This run uses the ASAP7 PDK with modified .lib files. The gates' delay, capacitance and power values were changed, so the results differ from those of the original ASAP7. The other PDK files (.lef, .gds, wire RC) are unchanged.

<file path="config.mk">
export PLATFORM = asap7
export DESIGN_NAME = timer_irq_flat
export DESIGN_NICKNAME = d
export VERILOG_FILES = /design/src/rtl/timer_irq_pkg.sv /design/src/rtl/timer_irq_if.sv /design/src/rtl/timer_prescaler.sv /design/src/rtl/timer_irq.sv /design/src/flat_wrapper.sv
export SDC_FILE = /design/constraint.sdc
export NUM_CORES = 1
export LEC_CHECK = 0
export ABC_AREA = 1
export BC_NLDM_LIB_FILES = /design/modified/asap7sc7p5t_AO_RVT_FF_nldm_211120.lib /design/modified/asap7sc7p5t_INVBUF_RVT_FF_nldm_220122.lib /design/modified/asap7sc7p5t_OA_RVT_FF_nldm_211120.lib /design/modified/asap7sc7p5t_SIMPLE_RVT_FF_nldm_211120.lib /design/modified/asap7sc7p5t_SEQ_RVT_FF_nldm_220123.lib
export BUFFER_PORTS_ARGS = -buffer_cell BUFx2_ASAP7_75t_R
export CAP_MARGIN = 30
export CORE_UTILIZATION = 55
export CORNER = BC
export DETAILED_ROUTE_END_ITERATION = 8
export PLACE_DENSITY_LB_ADDON = 0.15
export SLEW_MARGIN = 5
export SYNTH_ARGS = -nofsm -noshare
export SYNTH_HDL_FRONTEND = slang
export SYNTH_SLANG_ARGS = --single-unit
</file>
<file path="constraint.sdc">
# times in ps, capacitances in fF
create_clock -name clk -period 290 [get_ports clk]
set_input_delay 58 -clock clk [delete_from_list [all_inputs] [get_ports clk]]
set_output_delay 58 -clock clk [all_outputs]
set_load 2 [all_outputs]
</file>
<file path="src/rtl/timer_irq_pkg.sv">
// timer_irq shared definitions.
// Register map, TCON fields and default base.
package timer_irq_pkg;

  localparam logic [31:0] DEF_BASE_ADDR = 32'h4000_0000;

  localparam logic [31:0] TH_OFS   = 32'd0;
  localparam logic [31:0] TL_OFS   = 32'd4;
  localparam logic [31:0] TCON_OFS = 32'd8;

  localparam int TCON_EN = 0;
  localparam int TCON_IE = 1;
  localparam int TCON_IS = 2;

  localparam logic [31:0] TL_MAX = 32'hFFFF_FFFF;

endpackage

</file>
<file path="src/rtl/timer_irq_if.sv">
// timer_irq data-memory bus interface.
// Master is the CPU side, slave the timer.
interface timer_irq_if;

  logic        MemRead;
  logic        MemWrite;
  logic [31:0] Addr;
  logic [31:0] WriteData;
  logic [31:0] ReadData;

  modport master (
    output MemRead,
    output MemWrite,
    output Addr,
    output WriteData,
    input  ReadData
  );

  modport slave (
    input  MemRead,
    input  MemWrite,
    input  Addr,
    input  WriteData,
    output ReadData
  );

endinterface

</file>
<file path="src/rtl/timer_prescaler.sv">
// timer_irq clock prescaler.
// One-cycle tick every PRESCALE enabled cycles.
module timer_prescaler #(
  parameter int unsigned PRESCALE = 1
) (
  input  logic clk,
  input  logic reset,
  input  logic en,
  output logic tick
);

  localparam int W =
    (PRESCALE > 1) ? $clog2(PRESCALE) : 1;
  localparam logic [W-1:0] LAST = W'(PRESCALE - 1);

  logic [W-1:0] cnt;

  assign tick = en && (cnt == LAST);

  // count while enabled, wrap on tick, hold 0 when off
  always_ff @(posedge clk or negedge reset) begin
    if (!reset) begin
      cnt <= '0;
    end else if (!en || tick) begin
      cnt <= '0;
    end else begin
      cnt <= cnt + W'(1);
    end
  end

endmodule

</file>
<file path="src/rtl/timer_irq.sv">
// timer_irq memory-mapped interval timer.
// TH/TL/TCON registers and the IRQ level.
module timer_irq
  import timer_irq_pkg::*;
#(
  parameter logic [31:0] BASE_ADDR = DEF_BASE_ADDR,
  parameter int unsigned PRESCALE  = 1
) (
  input  logic        clk,
  input  logic        reset,
  timer_irq_if.slave  bus,
  output logic        IRQ
);

  logic [31:0] th;
  logic [31:0] tl;
  logic [2:0]  tcon;

  logic sel_th;
  logic sel_tl;
  logic sel_tcon;
  logic wr_th;
  logic wr_tl;
  logic wr_tcon;
  logic en;
  logic tick;
  logic ovf;
  logic ovf_set;
  logic [31:0] rdata;

  assign sel_th   = bus.Addr == BASE_ADDR + TH_OFS;
  assign sel_tl   = bus.Addr == BASE_ADDR + TL_OFS;
  assign sel_tcon = bus.Addr == BASE_ADDR + TCON_OFS;

  assign wr_th   = bus.MemWrite && sel_th;
  assign wr_tl   = bus.MemWrite && sel_tl;
  assign wr_tcon = bus.MemWrite && sel_tcon;

  // a write clearing EN zeroes the prescaler this edge
  assign en = tcon[TCON_EN] &&
    !(wr_tcon && !bus.WriteData[TCON_EN]);

  timer_prescaler #(
    .PRESCALE (PRESCALE)
  ) u_pre (
    .clk   (clk),
    .reset (reset),
    .en    (en),
    .tick  (tick)
  );

  // TL write beats the tick, so no overflow then
  assign ovf     = tick && (tl == TL_MAX) && !wr_tl;
  assign ovf_set = ovf && tcon[TCON_IE];

  // reload register
  always_ff @(posedge clk or negedge reset) begin
    if (!reset) begin
      th <= '0;
    end else if (wr_th) begin
      th <= bus.WriteData;
    end
  end

  // up-counter; reload sees the pre-write TH
  always_ff @(posedge clk or negedge reset) begin
    if (!reset) begin
      tl <= '0;
    end else if (wr_tl) begin
      tl <= bus.WriteData;
    end else if (ovf) begin
      tl <= th;
    end else if (tick) begin
      tl <= tl + 32'd1;
    end
  end

  // control/status; overflow set is never lost
  always_ff @(posedge clk or negedge reset) begin
    if (!reset) begin
      tcon <= '0;
    end else if (wr_tcon) begin
      tcon[TCON_EN] <= bus.WriteData[TCON_EN];
      tcon[TCON_IE] <= bus.WriteData[TCON_IE];
      tcon[TCON_IS] <= bus.WriteData[TCON_IS] | ovf_set;
    end else if (ovf_set) begin
      tcon[TCON_IS] <= 1'b1;
    end
  end

  // read mux, zero when idle or unmapped
  always_comb begin
    rdata = '0;
    if (bus.MemRead) begin
      unique case (1'b1)
        sel_th:   rdata = th;
        sel_tl:   rdata = tl;
        sel_tcon: rdata = {29'd0, tcon};
        default:  rdata = '0;
      endcase
    end
  end

  assign bus.ReadData = rdata;
  assign IRQ          = tcon[TCON_IS];

endmodule

</file>
<file path="src/flat_wrapper.sv">
// flat-port wrapper written by rule: the top's interface ports become plain ports
module timer_irq_flat import timer_irq_pkg::*;
#(
  parameter logic [31:0] BASE_ADDR = DEF_BASE_ADDR,
  parameter int unsigned PRESCALE  = 1
)
  (clk, reset, IRQ, bus_MemRead, bus_MemWrite, bus_Addr, bus_WriteData, bus_ReadData);
  timer_irq_if bus_i ();
  input  logic clk;
  input  logic reset;
  output logic IRQ;
  input wire logic [$bits(bus_i.MemRead)-1:0] bus_MemRead;
  input wire logic [$bits(bus_i.MemWrite)-1:0] bus_MemWrite;
  input wire logic [$bits(bus_i.Addr)-1:0] bus_Addr;
  input wire logic [$bits(bus_i.WriteData)-1:0] bus_WriteData;
  output wire logic [$bits(bus_i.ReadData)-1:0] bus_ReadData;
  assign bus_i.MemRead = bus_MemRead;
  assign bus_i.MemWrite = bus_MemWrite;
  assign bus_i.Addr = bus_Addr;
  assign bus_i.WriteData = bus_WriteData;
  assign bus_ReadData = bus_i.ReadData;
  timer_irq #(.BASE_ADDR(BASE_ADDR), .PRESCALE(PRESCALE)) u_core (.clk(clk), .reset(reset), .bus(bus_i), .IRQ(IRQ));
endmodule
</file>
<file path="asap7_excerpts/config.mk">
# Excerpt of asap7/config.mk
# The design's config.mk overrides what is set with ?=.
export DONT_USE_CELLS          = *x1p*_ASAP7* *xp*_ASAP7*
export DONT_USE_CELLS          += SDF* ICG*
export IO_PLACER_H             ?= M4
export IO_PLACER_V             ?= M5
export PLACE_DENSITY ?= 0.60
export MIN_ROUTING_LAYER       ?= M2
export MIN_CLK_ROUTING_LAYER   ?= M4
export MAX_ROUTING_LAYER       ?= M7
</file>
<file path="asap7_excerpts/tech.lef">
# Excerpt of asap7/lef/asap7_tech_1x_201209.lef
LAYER M2
  TYPE ROUTING ;
  DIRECTION HORIZONTAL ;
  WIDTH 0.018 ;
  PITCH 0.045 0.036 ;
END M2
LAYER M3
  TYPE ROUTING ;
  DIRECTION VERTICAL ;
  PITCH 0.036 ;
  WIDTH 0.018 ;
END M3
LAYER M4
  TYPE ROUTING ;
  DIRECTION HORIZONTAL ;
  PITCH 0.048 ;
  WIDTH 0.024 ;
END M4
LAYER M5
  TYPE ROUTING ;
  DIRECTION VERTICAL ;
  PITCH 0.048 ;
  WIDTH 0.024 ;
END M5
LAYER M6
  TYPE ROUTING ;
  DIRECTION HORIZONTAL ;
  PITCH 0.064 ;
  WIDTH 0.032 ;
END M6
LAYER M7
  TYPE ROUTING ;
  DIRECTION VERTICAL ;
  PITCH 0.064 ;
  WIDTH 0.032 ;
  TYPE ROUTING ;
  DIRECTION VERTICAL ;
END M7
# Excerpt of asap7/lef/asap7sc7p5t_28_R_1x_220121a.lef
SITE asap7sc7p5t
  CLASS CORE ;
  SIZE 0.054 BY 0.270 ;
END asap7sc7p5t
</file>
<file path="asap7_excerpts/setRC.tcl">
# Excerpt of asap7/setRC.tcl
# kohm/um and fF/um, for estimates until the routed wires are extracted.
set_layer_rc -layer M2 -resistance 4.62311E-02 -capacitance 1.84542E-01
set_layer_rc -layer M3 -resistance 3.63251E-02 -capacitance 1.53955E-01
set_layer_rc -layer M4 -resistance 2.03083E-02 -capacitance 1.89434E-01
set_layer_rc -layer M5 -resistance 1.93005E-02 -capacitance 1.71593E-01
set_layer_rc -layer M6 -resistance 1.18619E-02 -capacitance 1.76146E-01
set_layer_rc -layer M7 -resistance 1.25311E-02 -capacitance 1.47030E-01
set_wire_rc -signal -resistance 3.23151E-02 -capacitance 1.73323E-01
set_wire_rc -clock -resistance 5.13971E-02 -capacitance 1.44549E-01
</file>
<file path="asap7_excerpts/modified/cells.lib">
/* modified .lib: these are not the original PDK's values */
/* An excerpt, not the whole library; the values are the modified ones that the flow read. It holds,
   for a selection of cell families, the type with the most total area after synthesis of the first
   run. Some cells of the worst setup path after synthesis of the first run are included. Some of
   that path's arcs have their delay table, with only the index points near the path's slews and
   loads. Where several tables fit an arc's edges, the slowest sets its delay; tables that set no
   delay on this path are left out. Further tables are examples, with their first few index points
   only. All files have the units and conditions of the first. Other cells, attributes and tables
   are omitted. */
/* /design/modified/asap7sc7p5t_AO_RVT_FF_nldm_211120.lib (modified) */
library (asap7sc7p5t_AO_RVT_FF_nldm_211120) {
  delay_model : table_lookup;
  capacitive_load_unit (1,ff);
  leakage_power_unit : "1pW";
  time_unit : "1ps";
  voltage_unit : "1V";
  nom_voltage : 0.77;
  lu_table_template (delay_template_7x7_x1) {
    variable_1 : input_net_transition;
    variable_2 : total_output_net_capacitance;
  }
  cell (AO22x1_ASAP7_75t_R) {
    area : 0.13122;
    leakage_power () {
      value : 36.6576;
    }
    pin (Y) {
      direction : output;
      function : "(A1 * A2) + (B1 * B2)";
      max_capacitance : 46.08;
      timing () {
        related_pin : "A1";
        timing_sense : positive_unate;
        timing_type : combinational;
        when : "(A2 * !B1 * B2)";
        cell_fall (delay_template_7x7_x1) {
          index_1 ("5, 10");
          index_2 ("0.72, 1.44, 2.88");
          values ( \
            "11.3004, 12.7678, 15.2488", \
            "12.0658, 13.5385, 16.0188" \
          );
        }
      }
    }
    pin (A1) {
      direction : input;
      capacitance : 0.510599;
    }
    pin (A2) {
      direction : input;
      capacitance : 0.554844;
    }
    pin (B1) {
      direction : input;
      capacitance : 0.540568;
    }
    pin (B2) {
      direction : input;
      capacitance : 0.573339;
    }
  }
}
/* /design/modified/asap7sc7p5t_INVBUF_RVT_FF_nldm_220122.lib (modified) */
library (asap7sc7p5t_INVBUF_RVT_FF_nldm_211120) {
  lu_table_template (delay_template_7x7_x1) {
    variable_1 : input_net_transition;
    variable_2 : total_output_net_capacitance;
  }
  cell (BUFx3_ASAP7_75t_R) {
    area : 0.08748;
    pin (Y) {
      direction : output;
      function : "A";
      max_capacitance : 92.16;
      timing () {
        related_pin : "A";
        timing_sense : positive_unate;
        timing_type : combinational;
        cell_fall (delay_template_7x7_x1) {
          index_1 ("5, 10, 20");
          index_2 ("2.88, 5.76");
          values ( \
            "11.0286, 13.2017", \
            "12.3206, 14.4883", \
            "14.785, 16.9568" \
          );
        }
      }
    }
    pin (A) {
      direction : input;
      capacitance : 0.679643;
    }
  }
  cell (BUFx6f_ASAP7_75t_R) {
    area : 0.1458;
    leakage_power () {
      value : 190.479;
    }
    pin (Y) {
      direction : output;
      function : "A";
      max_capacitance : 184.32;
    }
    pin (A) {
      direction : input;
      capacitance : 1.3065;
    }
  }
  cell (INVx1_ASAP7_75t_R) {
    area : 0.04374;
    leakage_power () {
      value : 18.5912;
    }
    pin (Y) {
      direction : output;
      function : "!A";
      max_capacitance : 46.08;
      timing () {
        related_pin : "A";
        timing_sense : negative_unate;
        timing_type : combinational;
        cell_fall (delay_template_7x7_x1) {
          index_1 ("5, 10, 20, 40");
          index_2 ("1.44, 2.88");
          values ( \
            "4.65652, 7.10243", \
            "5.7938, 8.29988", \
            "7.41695, 10.482", \
            "9.50219, 13.6468" \
          );
        }
      }
    }
    pin (A) {
      direction : input;
      capacitance : 0.615344;
    }
  }
}
/* /design/modified/asap7sc7p5t_OA_RVT_FF_nldm_211120.lib (modified) */
library (asap7sc7p5t_OA_RVT_FF_nldm_211120) {
  lu_table_template (delay_template_7x7_x1) {
    variable_1 : input_net_transition;
    variable_2 : total_output_net_capacitance;
  }
  power_lut_template (power_template_7x7_x1) {
    variable_1 : input_transition_time;
    variable_2 : total_output_net_capacitance;
  }
  cell (OAI21x1_ASAP7_75t_R) {
    area : 0.11664;
    leakage_power () {
      value : 55.8605;
    }
    pin (Y) {
      direction : output;
      function : "(!A1 * !A2) + (!B)";
      max_capacitance : 46.08;
      timing () {
        related_pin : "A1";
        timing_sense : negative_unate;
        timing_type : combinational;
        cell_rise (delay_template_7x7_x1) {
          index_1 ("5, 10, 20");
          index_2 ("0.72, 1.44");
          values ( \
            "4.11701, 5.15162", \
            "4.92994, 5.94832", \
            "6.28663, 7.54623" \
          );
        }
      }
      internal_power () {
        related_pin : "B";
        when : "(!A1 * A2)";
        rise_power (power_template_7x7_x1) {
          index_1 ("5, 10");
          index_2 ("0.72, 1.44, 2.88");
          values ( \
            "0.434881, 0.44329, 0.454985", \
            "0.424807, 0.429881, 0.440602" \
          );
        }
      }
    }
    pin (A1) {
      direction : input;
      capacitance : 1.0905;
    }
    pin (A2) {
      direction : input;
      capacitance : 0.94945;
    }
    pin (B) {
      direction : input;
      capacitance : 1.21342;
    }
  }
}
/* /design/modified/asap7sc7p5t_SIMPLE_RVT_FF_nldm_211120.lib (modified) */
library (asap7sc7p5t_SIMPLE_RVT_FF_nldm_250407) {
  lu_table_template (delay_template_7x7) {
    variable_1 : input_net_transition;
    variable_2 : total_output_net_capacitance;
  }
  power_lut_template (power_template_7x7) {
    variable_1 : input_transition_time;
    variable_2 : total_output_net_capacitance;
  }
  cell (AND2x2_ASAP7_75t_R) {
    area : 0.08748;
    cell_leakage_power : 54.8337;
    leakage_power () {
      value : 54.8337;
    }
    pin (Y) {
      direction : output;
      function : "(A * B)";
      max_capacitance : 92.16;
      timing () {
        related_pin : "A";
        timing_sense : positive_unate;
        timing_type : combinational;
        cell_rise (delay_template_7x7) {
          index_1 ("5, 10");
          index_2 ("1.44, 2.88");
          values ( \
            "12.4608, 14.5945", \
            "13.2926, 15.4242" \
          );
        }
      }
    }
    pin (A) {
      direction : input;
      capacitance : 0.627735;
    }
    pin (B) {
      direction : input;
      capacitance : 0.640482;
    }
  }
  cell (NAND2x1_ASAP7_75t_R) {
    area : 0.08748;
    cell_leakage_power : 29.9393;
    leakage_power () {
      value : 29.9393;
    }
    pin (Y) {
      direction : output;
      function : "(!A) + (!B)";
      max_capacitance : 46.08;
      timing () {
        related_pin : "A";
        timing_sense : negative_unate;
        timing_type : combinational;
        cell_rise (delay_template_7x7) {
          index_1 ("5, 10");
          index_2 ("0.72, 1.44, 2.88");
          values ( \
            "6.1264, 7.70819, 10.7829", \
            "7.42124, 9.01248, 12.1082" \
          );
        }
      }
    }
    pin (A) {
      direction : input;
      capacitance : 1.25162;
    }
    pin (B) {
      direction : input;
      capacitance : 1.25344;
    }
  }
  cell (NOR2x1_ASAP7_75t_R) {
    area : 0.08748;
    cell_leakage_power : 35.3221;
    leakage_power () {
      value : 35.3221;
    }
    pin (Y) {
      direction : output;
      function : "(!A * !B)";
      max_capacitance : 46.08;
      timing () {
        related_pin : "B";
        timing_sense : negative_unate;
        timing_type : combinational;
        cell_fall (delay_template_7x7) {
          index_1 ("5, 10, 20");
          index_2 ("0.72, 1.44, 2.88, 5.76");
          values ( \
            "3.5164, 4.62867, 6.74721, 10.8695", \
            "4.32718, 5.53412, 7.67331, 11.8217", \
            "5.37428, 6.97017, 9.52228, 13.7319" \
          );
        }
      }
      internal_power () {
        related_pin : "B";
        rise_power (power_template_7x7) {
          index_1 ("5, 10");
          index_2 ("0.72, 1.44");
          values ( \
            "0.518672, 0.530658", \
            "0.505345, 0.515285" \
          );
        }
      }
    }
    pin (A) {
      direction : input;
      capacitance : 1.18749;
    }
    pin (B) {
      direction : input;
      capacitance : 1.20357;
    }
  }
  cell (NOR2x2_ASAP7_75t_R) {
    area : 0.1458;
    pin (Y) {
      direction : output;
      function : "(!A * !B)";
      max_capacitance : 92.16;
      timing () {
        related_pin : "B";
        timing_sense : negative_unate;
        timing_type : combinational;
        cell_fall (delay_template_7x7) {
          index_1 ("5, 10, 20");
          index_2 ("1.44, 2.88, 5.76");
          values ( \
            "3.57956, 4.70189, 6.82749", \
            "4.39631, 5.60391, 7.7542", \
            "5.45034, 7.04733, 9.60555" \
          );
        }
      }
    }
    pin (A) {
      direction : input;
      capacitance : 2.29806;
    }
    pin (B) {
      direction : input;
      capacitance : 2.42697;
    }
  }
  cell (OR5x1_ASAP7_75t_R) {
    area : 0.11664;
    cell_leakage_power : 25.4108;
    leakage_power () {
      value : 25.4108;
    }
    pin (Y) {
      direction : output;
      function : "(A) + (B) + (C) + (D) + (E)";
      max_capacitance : 46.08;
      timing () {
        related_pin : "A";
        timing_sense : positive_unate;
        timing_type : combinational;
        cell_rise (delay_template_7x7) {
          index_1 ("5, 10, 20");
          index_2 ("0.72, 1.44, 2.88");
          values ( \
            "7.63332, 8.99713, 11.472", \
            "8.60058, 9.96421, 12.4451", \
            "10.2006, 11.5789, 14.0697" \
          );
        }
      }
    }
    pin (A) {
      direction : input;
      capacitance : 0.726195;
    }
    pin (B) {
      direction : input;
      capacitance : 0.668772;
    }
    pin (C) {
      direction : input;
      capacitance : 0.666207;
    }
    pin (D) {
      direction : input;
      capacitance : 0.666726;
    }
    pin (E) {
      direction : input;
      capacitance : 0.718911;
    }
  }
  cell (TIEHIx1_ASAP7_75t_R) {
    area : 0.04374;
    cell_leakage_power : 0.354587;
    leakage_power () {
      value : 0.354587;
    }
    pin (H) {
      direction : output;
      function : "1";
    }
  }
  cell (XOR2x2_ASAP7_75t_R) {
    area : 0.16038;
    cell_leakage_power : 83.5916;
    leakage_power () {
      value : 83.5916;
    }
    pin (Y) {
      direction : output;
      function : "(A * !B) + (!A * B)";
      max_capacitance : 92.16;
      timing () {
        related_pin : "A";
        timing_sense : non_unate;
        timing_type : combinational;
        cell_rise (delay_template_7x7) {
          index_1 ("5, 10, 20");
          index_2 ("1.44, 2.88");
          values ( \
            "12.909, 14.3537", \
            "13.729, 15.176", \
            "15.1551, 16.6033" \
          );
        }
      }
    }
    pin (A) {
      direction : input;
      capacitance : 0.866369;
    }
    pin (B) {
      direction : input;
      capacitance : 0.941114;
    }
  }
}
/* /design/modified/asap7sc7p5t_SEQ_RVT_FF_nldm_220123.lib (modified) */
library (asap7sc7p5t_SEQ_RVT_FF_nldm_220123) {
  lu_table_template (delay_template_7x7) {
    variable_1 : input_net_transition;
    variable_2 : total_output_net_capacitance;
  }
  power_lut_template (passive_power_template_7x1) {
    variable_1 : input_transition_time;
  }
  cell (DFFASRHQNx1_ASAP7_75t_R) {
    area : 0.37908;
    leakage_power () {
      value : 89.6154;
    }
    pin (QN) {
      direction : output;
      function : "IQN";
      max_capacitance : 46.08;
      timing () {
        related_pin : "CLK";
        timing_sense : non_unate;
        timing_type : rising_edge;
        cell_rise (delay_template_7x7) {
          index_1 ("5, 10, 20");
          index_2 ("0.72, 1.44, 2.88");
          values ( \
            "26.2302, 28.7378, 32.8768", \
            "27.3059, 29.8207, 33.9617", \
            "29.2284, 31.7435, 35.8842" \
          );
        }
      }
    }
    pin (CLK) {
      direction : input;
      capacitance : 0.49812;
      internal_power () {
        when : "(!D * !RESETN * !SETN * !QN)";
        rise_power (passive_power_template_7x1) {
          index_1 ("5, 10, 20");
          values ( \
            "0.264255, 0.260431, 0.256728" \
          );
        }
      }
    }
    pin (D) {
      direction : input;
      capacitance : 0.617195;
    }
    pin (RESETN) {
      direction : input;
      capacitance : 0.79488;
    }
    pin (SETN) {
      direction : input;
      capacitance : 1.15282;
    }
    ff (IQN,IQNN) {
      clear : "!SETN";
      clocked_on : "CLK";
      next_state : "!D";
      preset : "!RESETN";
    }
  }
}
</file>
(results with the modified .lib)
After elaboration in Yosys (flattened, before gate mapping)
Index checks and enable logic that the tools add are counted.

cells by class
  muxes and demuxes = 8
  add/sub/neg operators = 2
  equality and inequality tests = 4
  reduce and logical (&&, ||, !) cells = 16
  bitwise logic cells = 2

operators by type and width
  operator               number
  $mux 32                4
  $eq 32x31->1 const B   3
  $pmux 32 s3            1
  $add 32x1->32 const B  1
  $eq 32x32->1 const B   1
  $logic_and 1x1->1      9
  $logic_not 1->1        4
  $mux 1                 3
  $reduce_bool 3->1      1
  $reduce_bool 2->1      1
  $add 1x1->1 const B    1
  $logic_or 1x1->1       1
  $not 1->1              1
  $or 1x1->1             1

word-level totals
  flip-flop bits (word level) = 68
  word-level logic and storage cells = 37
  input port bits = 68
  output and inout port bits = 33

Longest topological paths before layout
Gate-level depths: netlist of the first run.

  depth after elaboration = 11
  gate-level depth with buffers = 15
  gate-level depth less buffers = 14

By module
From an unflattened synthesis of the first run, not the netlist that was laid out.

second synthesis, totals
  cell total of the unflattened synthesis = 779
  area total of the unflattened synthesis = 90.979 µm²

modules (own cells, without submodules)
  module           instances  sequential area each (µm²)  cells an instance  area an instance (µm²)
  timer_irq        1          25.398                      778                90.833
  timer_prescaler  1          0.000                       1                  0.146

Least setup slack after synthesis of the first run
No wires, ideal clock.

  path kind = input to output
  start point = input port bus_Addr[9]
  end point = output port bus_ReadData[24]
  arrival = 168.3 ps
  stages = 12
  required time = 232.0 ps
  setup slack = 63.7 ps
  buffers on the path = 2
  cells stage by stage = NOR2x1 NAND2x1 NOR2x1 INVx1 NOR2x1 NAND2x2 NOR2x2 BUFx3 BUFx3 AO22x1 NAND2x1 INVx1

on the way
  longest elaborated chain between the ends = 3
  elaborated cells on any way between the ends = 5
  those cells by class = eq/ne (3); mux (2)

RTL lines
  item                                    line                                               text
  from (decl)                             flat_wrapper.sv:14                                 input wire logic [$bits(bus_i.Addr)-1:0] bus_Addr;
  $eq 32x31->1, on equally long branches  timer_irq.sv:33, timer_irq.sv:31, timer_irq.sv:32
  $pmux 32 s3 *                           timer_irq.sv:95                                    unique case (1'b1)
  $mux 32 *                               timer_irq.sv:94                                    if (bus.MemRead) begin
  to (decl)                               flat_wrapper.sv:16                                 output wire logic [$bits(bus_i.ReadData)-1:0] bus_ReadData;

Every way passes the cells marked *; elsewhere a longest branch is shown, timed or not.

Worst setup path after layout of the first run
  start point = input port bus_Addr[9]
  end point = output port bus_ReadData[6]

The elaborated chain is that of the path after synthesis.

The excerpt's cells in the synthesized netlist of the first run
cells by type
  library cell      number  area of all instances (µm²)
  DFFASRHQNx1       67      25.398
  NOR2x1            137     11.985
  OAI21x1           96      11.197
  INVx1             152     6.648
  NAND2x1           76      6.648
  AO22x1            30      3.937
  XOR2x2            21      3.368
  BUFx6f            8       1.166
  AND2x2            13      1.137
  NOR2x2            6       0.875
  BUFx3             8       0.700
  OR5x1             3       0.350
  TIEHIx1           1       0.044
  other types (21)  108     10.833
  total             726     84.287

Worst setup path after synthesis of the first run, arc by arc
No wires, ideal clock.

start of the path
  path kind = input to output
  input arrival = 58.0 ps

arcs
  library cell  pins   transitions  slew at the input (ps)  load (fF)  cell delay (ps)
  NOR2x1        A->Y   rise->fall   0.0                     1.21       4.1
  NAND2x1       A->Y   fall->rise   5.8                     2.67       10.5
  NOR2x1        B->Y   rise->fall   16.6                    1.34       6.3
  INVx1         A->Y   fall->rise   7.2                     2.35       7.5
  NOR2x1        B->Y   rise->fall   11.6                    4.76       10.7
  NAND2x2       A->Y   fall->rise   16.7                    3.63       11.6
  NOR2x2        B->Y   rise->fall   14.1                    3.58       6.7
  BUFx3         A->Y   fall->fall   9.3                     5.27       13.9
  BUFx3         A->Y   fall->fall   9.6                     5.10       13.9
  AO22x1        A1->Y  fall->fall   9.4                     1.25       13.1
  NAND2x1       B->Y   fall->rise   6.7                     0.62       5.1
  INVx1         A->Y   rise->fall   10.7                    2.00       6.9

at the end point
  arrival = 168.3 ps
  required time = 232.0 ps
  setup slack = 63.7 ps

(results with the modified .lib)
==> results of run 1 <==
-- per-layer routing --
layer	share of wire (%)	wire (um)	GRT usage [%]	up-vias
M5	4.2	73	3.79	0
M2	36	618	22.5	3401
M1	-	-	-	2495
M4	9.9	171	2.67	69
M3	50	860	21.6	384
M7	0	0	0	-
M6	0	0	0	0
-- synth_stat cells (6+ instances only) --
cell / instances
INVx1: 152
NOR2x1: 137
OAI21x1: 96
NAND2x1: 76
DFFASRHQNx1: 67
AO21x1: 39
AO22x1: 30
XOR2x2: 21
AND2x2: 13
OA21x2: 12
AND3x1: 11
BUFx2: 9
BUFx3: 8
BUFx6f: 8
NOR2x2: 6
-- kinds of logic after synthesis --
| family | after synthesis | synth area share (%) |
|---|---|---|
| AND/OR/NAND/NOR | 263 | 28.8 |
| XOR/XNOR | 21 | 4.00 |
| flip-flops | 67 | 30.1 |
| other | 1 | 0.0519 |
| buffers and inverters | 189 | 12.3 |
| AO/OA/AOI/OAI | 185 | 24.7 |
-- registers in the layout, summed over array words and instances (netlist names) --
signal,count
u_core.tcon,3
u_core.th,32
u_core.tl,32
-- through the flow --
stage / std cells / hold slack (ps) / util, % / instance area, um2
5_1_grt: 980 / 27.2 / 65.3 / 97.6
6_report: 980 / 28.5 / 65.3 / 97.6
4_1_cts: 980 / 27.9 / 65.3 / 97.6
2_1_floorplan: 792 / 29.4 / - / 87.2
3_5_place_dp: 964 / 31.0 / 63.8 / 95.4
3_3_place_gp: 963 / 30.4 / 63.6 / 95.1
-- final cells by class --
cell class	count	area (um2)	share of cell area, %
Inverter	159	7.14	7.32
Tie cell	67	2.93	3.00
Tap cell	90	2.62	2.69
Sequential cell	67	25.4	26.0
Multi-Input combinational cell	469	48.5	49.6
Timing Repair Buffer	112	8.86	9.08
Clock inverter	1	0.0729	0.0747
Clock buffer	15	2.13	2.18
-- final timing paths --
| check | from | to | slack [ps] | cells after the start |
|---|---|---|---|---|
| max | bus_Addr[9] | bus_ReadData[6] | 30 | 13 |
| min | bus_WriteData[18] | u_core.tl[18]$_DFFE_PN0P_ | 28 | 3 |
| max reg2reg | u_core.tl[0]$_DFFE_PN0P_ | u_core.tl[4]$_DFFE_PN0P_ | 87 | 12 |
| min reg2reg | u_core.tl[20]$_DFFE_PN0P_ | u_core.tl[20]$_DFFE_PN0P_ | 31 | 3 |
| max in group asynchronous | reset | u_core.tl[11]$_DFFE_PN0P_ | 208 | 2 |
| min in group asynchronous | reset | u_core.th[18]$_DFFE_PN0P_ | 29 | 1 |
-- power groups by stage --
| stage | Clock [uW] | Combinational, uW | Sequential [uW] |
|---|---|---|---|
| final | 260 | 59.3 | 208 |
| after global routing | 271 | 62.8 | 208 |
| after CTS | 261 | 59.1 | 208 |
| after detailed placement | 0 | 59.0 | 214 |
| after global placement | 0 | 56.9 | 214 |
| after floorplan | 0 | 22.2 | 214 |
-- worst reg2reg max path, stage by stage, from the launching register on --
cell         delay [ps]
DFFASRHQNx1          44
NOR2x2               12
NAND2x2              14
NOR3x2               12
NAND2x2              14
NOR2x2               10
OAI21x1               7
NOR2x2                7
NAND2x2              31
BUFx3                31
OAI21x1               9
NOR2x1                5
OAI21x1               4
==> run metrics, run 1 <==
post-CTS setup buffers 0; vias per cell 6.48; Syn-to-layout area delta 15.8%; CP dominant cell by count NOR2x1; Worst path max stage delay 18 ps; post-route setup TNS 0 ps; die width 14.4 um; Sw Ratio 33.3%; clock-pin slew on the worst setup and hold paths 14 ps; Worst Path Max Fanout 24; synthesis warning total 1; Syn Std Cell Area 84.3 um2; Setup Skew 2.89 ps; Flop pwr share 39.5%; max_cap viols 0; post-synth top area cell DFFASRHQNx1; Main synth FF type DFFASRHQNx1; clock network power share 49.3%; H-tree Lvls 3; CTS tree done; NetSw 176 uW; PostCTS Resize Cnt 0; Worst-Skew Late Latency 38 ps; DRC violations left 0; die area 207 um2; buffer and inverter count on the worst path 5; fillers 877; gr usage total 10.4%; Comb pwr share 11.2%; DP HPWL 1310 um; final antenna-violating net count 0; Final Power 527 uW; setup slack after layout 29.7 ps; core box area 150 um2; count of input and output buffers 100; Hold-fix buffers, CTS 0; synthesis-stage register bit count 67; first-pass GRT wire length 2820 um; Least-Margin Pin Slew 78.4 ps; CTS sink cnt 67; DRT Pass-1 Iters 4; status finished, final reports clean; Post-Syn Instances 726; I/O Pins 101; CP top delay family simple AND/OR/NAND/NOR gates; WL per Instance 1.76 um; register area share after synthesis 30.1%; Setup Crit Path Kind in2out; Tcrit/Tclk final 89.8%; 1st-iter DRT viols 132; Root Buffer BUFx4; CP max-delay cell BUFx6f; post-synth cell types 34; Worst Path Arrival 202 ps; vias in the first global route 6,210; commonest non-fill, non-tap cell in the layout INVx1; Nets 953; Power Internal 352 uW; DP Worst Slack 32.9 ps; most frequent cells in the layout 152 x INVx1, 137 x NOR2x1, 101 x BUFx2; CP Cell Sequence BUFx2 > NOR2x1 > NAND2x1 > NOR2x1 > INVx1 > NOR2x1 > NAND2x2 > NOR2x1 > BUFx6f > AO22x1 > NAND2x1 > INVx1 > BUFx2; Num CTS Buffers 9; Leak 0.0343 uW; layout cell share with drive strength beyond 1 22.2%; row cnt 45; largest cells by area after synthesis DFFASRHQNx1 30%, NOR2x1 14%, OAI21x1 13%; gp weighted congestion 0.530; P per Cell Area 5400 mW/mm2; Setup crit end kind output port; worst hold-check path type in2reg; RSZ-0062 raised after global routing false; Fin. Hold Viols 0; share of the synthesized area in the top cell type 30.1%; CTS Buffer Depth 2; # setup viols final 0; Initial Util 56.3%; DRT Wirelength 1720 um; vias post-DR 6,349; fmax 3840 MHz; Final Max Tran Viols 0; largest net degree at the start of global routing 49; Slew HR 75.5%; CP Data Required Time 232 ps; antenna cells 0; Synth Area per Inst 0.116 um2; grt ovf 0; Die Y 14.4 um; worst vdd ir 2.01 mV; minimum clock period 260 ps; startpoint types primary input; Async SR Flop Fraction 100%
No activity file was read; power rests on OpenSTA's default activity.
==> inputs of run 2 (changes only) <==
CORE_MARGIN = 2.5   (was unset)
CORE_UTILIZATION = 29   (was 55)
(results with the modified .lib)
==> run metrics, run 2 (synthesis gave the netlist of run 1 again) <==
post-route setup TNS 0 ps (unchanged); vias per cell 6.06 (-6.5%); 1st-iter DRT viols 90 (-32%); vias post-DR 6,151 (-3.1%); worst vdd ir 1.44 mV (-28%); Least-Margin Pin Slew 75.8 ps (-2.62 ps); Final Power 481 uW (-8.8%); first-pass GRT wire length 3260 um (+16%); largest net degree at the start of global routing 62 (+27%); fillers 1,572 (+79%); row cnt 62 (+38%); Reg2Reg Setup Slack 84 ps (-3 ps); count of input and output buffers 100 (unchanged); CTS sink cnt 67 (unchanged); clock-pin slew on the worst setup and hold paths 13 ps (about the same); RSZ-0062 raised after global routing false; Final Max Tran Viols 0 (unchanged); minimum clock period 250 ps (-10.6 ps); CP Data Required Time 232 ps (about the same); CTS Buffer Depth 2 (unchanged); Root Buffer BUFx4; Setup Crit Path Kind in2out; fmax 4000 MHz (+4.2%); H-tree Lvls 3 (unchanged); Tcrit/Tclk final 86.1% (-3.6 points); die area 486 um2 (+140%); Nets 955 (+0.21%); Worst R2R End u_core.tl[15]$_DFFE_PN0P_; wire length on M2 921 um (+49%); max_cap viols 0 (unchanged); worst r2r src u_core.tl[0]$_DFFE_PN0P_; Worst-Skew Late Latency 38 ps (about the same); gr usage total 5.37% (-5.0 points); Syn-to-layout area delta 16.6%; gp weighted congestion 0.513 (-3.2%); layout cell share with drive strength beyond 1 22.3% (+0.087 points); status finished, final reports clean; grt ovf 0 (unchanged); antenna cells 0 (unchanged); cells on worst reg2reg path 11 (-1); DP HPWL 1650 um (+26%); worst hold-check path type in2async; Num CTS Buffers 9 (unchanged); die width 22.0 um (+53%); DRC violations left 0 (unchanged); M4 WL 169 um (-1.2%); vias in the first global route 5,976 (-3.8%); P per Cell Area 4890 mW/mm2 (-9.4%); Worst Path Max Fanout 30 (+25%); Hold-fix buffers, CTS 0 (unchanged); commonest non-fill, non-tap cell in the layout INVx1; Die Y 22.0 um (+53%); DRT Pass-1 Iters 4 (unchanged); PostCTS Resize Cnt 0 (unchanged); Slew HR 76.3% (+0.82 points); core box area 285 um2 (+90%); WL per Instance 2.11 um (+20%); I/O Pins 101 (unchanged); Largest regs u_core.th: 32 flops, u_core.tl: 32 flops, u_core.tcon: 3 flops; DRT Wirelength 2140 um (+24%); final antenna-violating net count 0 (unchanged); most frequent cells in the layout 152 x INVx1, 137 x NOR2x1, 102 x BUFx2; post-CTS setup buffers 0 (unchanged); Setup Skew 3.34 ps (+0.448 ps); startpoint types primary input; # setup viols final 0 (unchanged); Detail Route M3 WL 963 um (+12%); Setup crit end kind output port; Fin. Hold Viols 0 (unchanged); Initial Util 29.6% (-27 points); Leak 0.0342 uW (-0.36%); Worst Path Arrival 192 ps (-11 ps); CTS tree done
## run 2: metal layers
| metal | track usage (%) | part of all wire (%) | vias to the layer above |
|---|---|---|---|
| M1 | - | - | 2498 |
| M2 | 12.0 | 43 | 3368 |
| M3 | 10.3 | 45 | 225 |
| M4 | 2.27 | 7.9 | 60 |
| M5 | 1.70 | 4.1 | 0 |
| M6 | 0 | 0 | 0 |
| M7 | 0 | 0 | - |
## run 2: worst max path at each step
stage,startpoint,endpoint,depth (start not counted)
floorplan,bus_Addr[9],bus_ReadData[24],12
detailed placement,bus_Addr[21],bus_ReadData[6],11
global placement,bus_Addr[21],bus_ReadData[8],11
finish,bus_Addr[21],bus_ReadData[22],12
global route,bus_Addr[21],bus_ReadData[12],12
CTS,bus_Addr[21],bus_ReadData[6],11
## run 2: power breakdown
part           internal (uW)  switching, uW  total (uW)
clock network           84.1            129         213
logic                   16.6           42.9        59.5
registers                208        0.00458         208
total                    309            172         481
## run 2: area by class of cell
class	count	area (um2)	share of cell area, %
clock buffer	14	1.53	1.56
clock inverter	1	0.0729	0.0742
inverter	159	7.14	7.27
multi-input combinational	469	48.5	49.3
sequential	67	25.4	25.8
tap	124	3.62	3.68
tie	67	2.93	2.98
timing repair buffer	114	9.16	9.31
## run 2: critical path: stages
cell     delay [ps]
BUFx2            13
NOR2x1            9
NAND2x1           9
NOR2x1            5
NAND2x1           8
NOR2x1            9
NAND2x2          10
NOR2x2           20
AO22x1           20
NAND2x1           6
INVx1             4
BUFx2            11
## run 2: per-stage QoR
| stage | setup WS [ps] | hold WS, ps | instance area [um2] | utilization (%) | std cells |
|---|---|---|---|---|---|
| global route | 32.0 | 25.5 | 98.3 | 34.5 | 1015 |
| detailed placement | 41.7 | 30.6 | 96.7 | 34.0 | 1000 |
| finish | 40.2 | 27.7 | 98.3 | 34.5 | 1015 |
| CTS | 41.7 | 25.5 | 98.3 | 34.5 | 1015 |
| global placement | 43.2 | 31.0 | 96.4 | 33.9 | 999 |
| floorplan | 63.7 | 29.4 | 87.2 | - | 792 |
==> inputs of run 3 (changes only) <==
PLACE_DENSITY_LB_ADDON = 0.3   (was 0.15)
clock period = 260 ps   (was 290 ps; I/O delays follow)
(results with the modified .lib)
==> run metrics, run 3 (synthesis gave the netlist of run 1 again) <==
Worst R2R End u_core.tl[15]$_DFFE_PN0P_; worst setup path startpoint bus_Addr[21]; CTS sink cnt 67 (unchanged); CP Depth 12 (unchanged); first-pass GRT wire length 3150 um (-3.2%); largest net degree at the start of global routing 35 (-44%); Root Buffer BUFx4; DRT Pass-1 Iters 4 (unchanged); Worst Path Max Fanout 30 (unchanged); die area 486 um2 (unchanged); layout cell share with drive strength beyond 1 22.6% (+0.26 points); # setup viols final 0 (unchanged); M4 WL 215 um (+27%); Die Y 22.0 um (unchanged); Worst-Skew Late Latency 38 ps (about the same); H-tree Lvls 3 (unchanged); I/O Pins 101 (unchanged); Setup Skew 2.58 ps (-0.754 ps); worst vdd ir 2.18 mV (+51%); Largest regs u_core.th: 32 flops, u_core.tl: 32 flops, u_core.tcon: 3 flops; DRC violations left 0 (unchanged); CTS tree done; core box area 285 um2 (unchanged); Least-Margin Pin Slew 78.6 ps (+2.77 ps); CP top delay family simple AND/OR/NAND/NOR gates; worst hold-check path type in2reg; row cnt 62 (unchanged); vias post-DR 6,153 (+0.033%); CTS Buffer Depth 2 (unchanged); Setup crit end kind output port; startpoint types primary input; max_cap viols 0 (unchanged); most frequent cells in the layout 152 x INVx1, 137 x NOR2x1, 101 x BUFx2; RSZ-0062 raised after global routing false; Seq. cell area 25.4 um2 (unchanged); Setup Crit Path Kind in2out; Nets 957 (+0.21%); Initial Util 29.6% (unchanged); area of placed instances 96.7 um2 (unchanged); wire length on M2 842 um (-8.6%); status finished, final reports clean; Tcrit/Tclk final 91.1%; vias in the first global route 5,946 (-0.50%); cells on worst reg2reg path 11 (unchanged); vias per cell 6.04 (-0.26%); minimum clock period 237 ps; CP max-delay cell AO22x1; antenna cells 0 (unchanged); CP Cell Sequence BUFx2 > NOR2x1 > NAND2x1 > NOR2x1 > NAND2x1 > NOR2x1 > NAND2x2 > NOR2x2 > AO22x1 > NAND2x1 > INVx1 > BUFx2; WL per Instance 2.00 um (-5.2%); Syn-to-layout area delta 17.7%; buffer and inverter count on the worst path 3 (unchanged); Leak 0.0348 uW (+1.9%); Worst path max stage delay 19 ps (about the same); Num CTS Buffers 9 (unchanged); Final Power 614 uW (+28%); die width 22.0 um (unchanged); Worst Path Arrival 185 ps (-7 ps); gr usage total 5.15% (-0.22 points); Fin. Hold Viols 0 (unchanged); gp weighted congestion 0.531 (+3.4%); Detail Route M3 WL 892 um (-7.4%); PostCTS Resize Cnt 0 (unchanged); commonest non-fill, non-tap cell in the layout INVx1; Hold-fix buffers, CTS 0 (unchanged); post-CTS setup buffers 0 (unchanged); grt ovf 0 (unchanged); P per Cell Area 6190 mW/mm2 (+26%); Multi-input gate area 48.5 um2 (unchanged); Final Max Tran Viols 0 (unchanged); worst setup path endpoint bus_ReadData[15]; DRT Wirelength 2040 um (-4.9%); fmax 4220 MHz; worst r2r src u_core.tl[0]$_DFFE_PN0P_; CP Data Required Time 208 ps (-24 ps); Slew HR 75.4% (-0.87 points); count of input and output buffers 100 (unchanged); final antenna-violating net count 0 (unchanged); clock-pin slew on the worst setup and hold paths 15 ps (about the same); DP HPWL 1610 um (-1.9%); Reg2Reg Setup Slack 63 ps (-20 ps); fin area 99.2 um2 (+0.89%); 1st-iter DRT viols 111 (+23%); post-route setup TNS 0 ps (unchanged); fillers 1,528 (-2.8%)
-- run 3: changes by cell type in the layout (fill, tap and decap cells not counted) --
cell,change
BUFx12,+4
BUFx6f,+1
INVx3,-1
BUFx3,+2
BUFx4f,-2
BUFx2,-1
-- run 3: through the flow --
step / instances / hold WS [ps] / worst slack, ps / util (%)
2_1_floorplan: 792 / 29.4 / 45.7 / -
3_3_place_gp: 1002 / 30.7 / 27.6 / 34.0
3_5_place_dp: 1002 / 30.6 / 26.6 / 34.0
4_1_cts: 1018 / 21.0 / 26.6 / 34.8
5_1_grt: 1018 / 19.8 / 16.7 / 34.8
6_report: 1018 / 22.9 / 23.1 / 34.8
-- run 3: power by group --
group | internal, uW | switching, uW | total, uW
registers | 232 | 0.00504 | 232
logic | 17.8 | 47.4 | 65.3
clock network | 168 | 148 | 316
total | 418 | 195 | 614
-- run 3: worst min path at each step --
stage                         startpoint                        end  slack (ps)  cells past startpoint
3_5_place_dp   u_core.tl[20]$_DFFE_PN0P_  u_core.tl[20]$_DFFE_PN0P_          31                      3
4_1_cts                 bus_WriteData[5]   u_core.tl[5]$_DFFE_PN0P_          21                      3
5_1_grt                 bus_WriteData[4]   u_core.tl[4]$_DFFE_PN0P_          20                      3
6_report                bus_WriteData[6]   u_core.tl[6]$_DFFE_PN0P_          23                      3
2_1_floorplan  u_core.tl[20]$_DFFE_PN0P_  u_core.tl[20]$_DFFE_PN0P_          29                      3
3_3_place_gp   u_core.tl[20]$_DFFE_PN0P_  u_core.tl[20]$_DFFE_PN0P_          31                      3
-- run 3: worst register-to-register path, delay by kind of cell (launching register included) --
kind / cells / stage delay (ps)
AO/OA/AOI/OAI: 3 / 20
flip-flops: 1 / 44
AND/OR/NAND/NOR: 7 / 99
buffers and inverters: 1 / 23
-- run 3: layout make-up --
| cell class | instances | share of cell area (%) |
|---|---|---|
| Multi-Input combinational cell | 469 | 48.9 |
| Inverter | 159 | 7.20 |
| Tie cell | 67 | 2.95 |
| Sequential cell | 67 | 25.6 |
| Clock buffer | 16 | 2.50 |
| Tap cell | 124 | 3.65 |
| Timing Repair Buffer | 116 | 9.23 |
-- run 3: layer usage --
layer  part of all wire (%)  GRT usage [%]
M7                        0              0
M3                       44           9.34
M6                        0              0
M5                      4.2           1.96
M4                       11           2.48
M2                       41           11.6
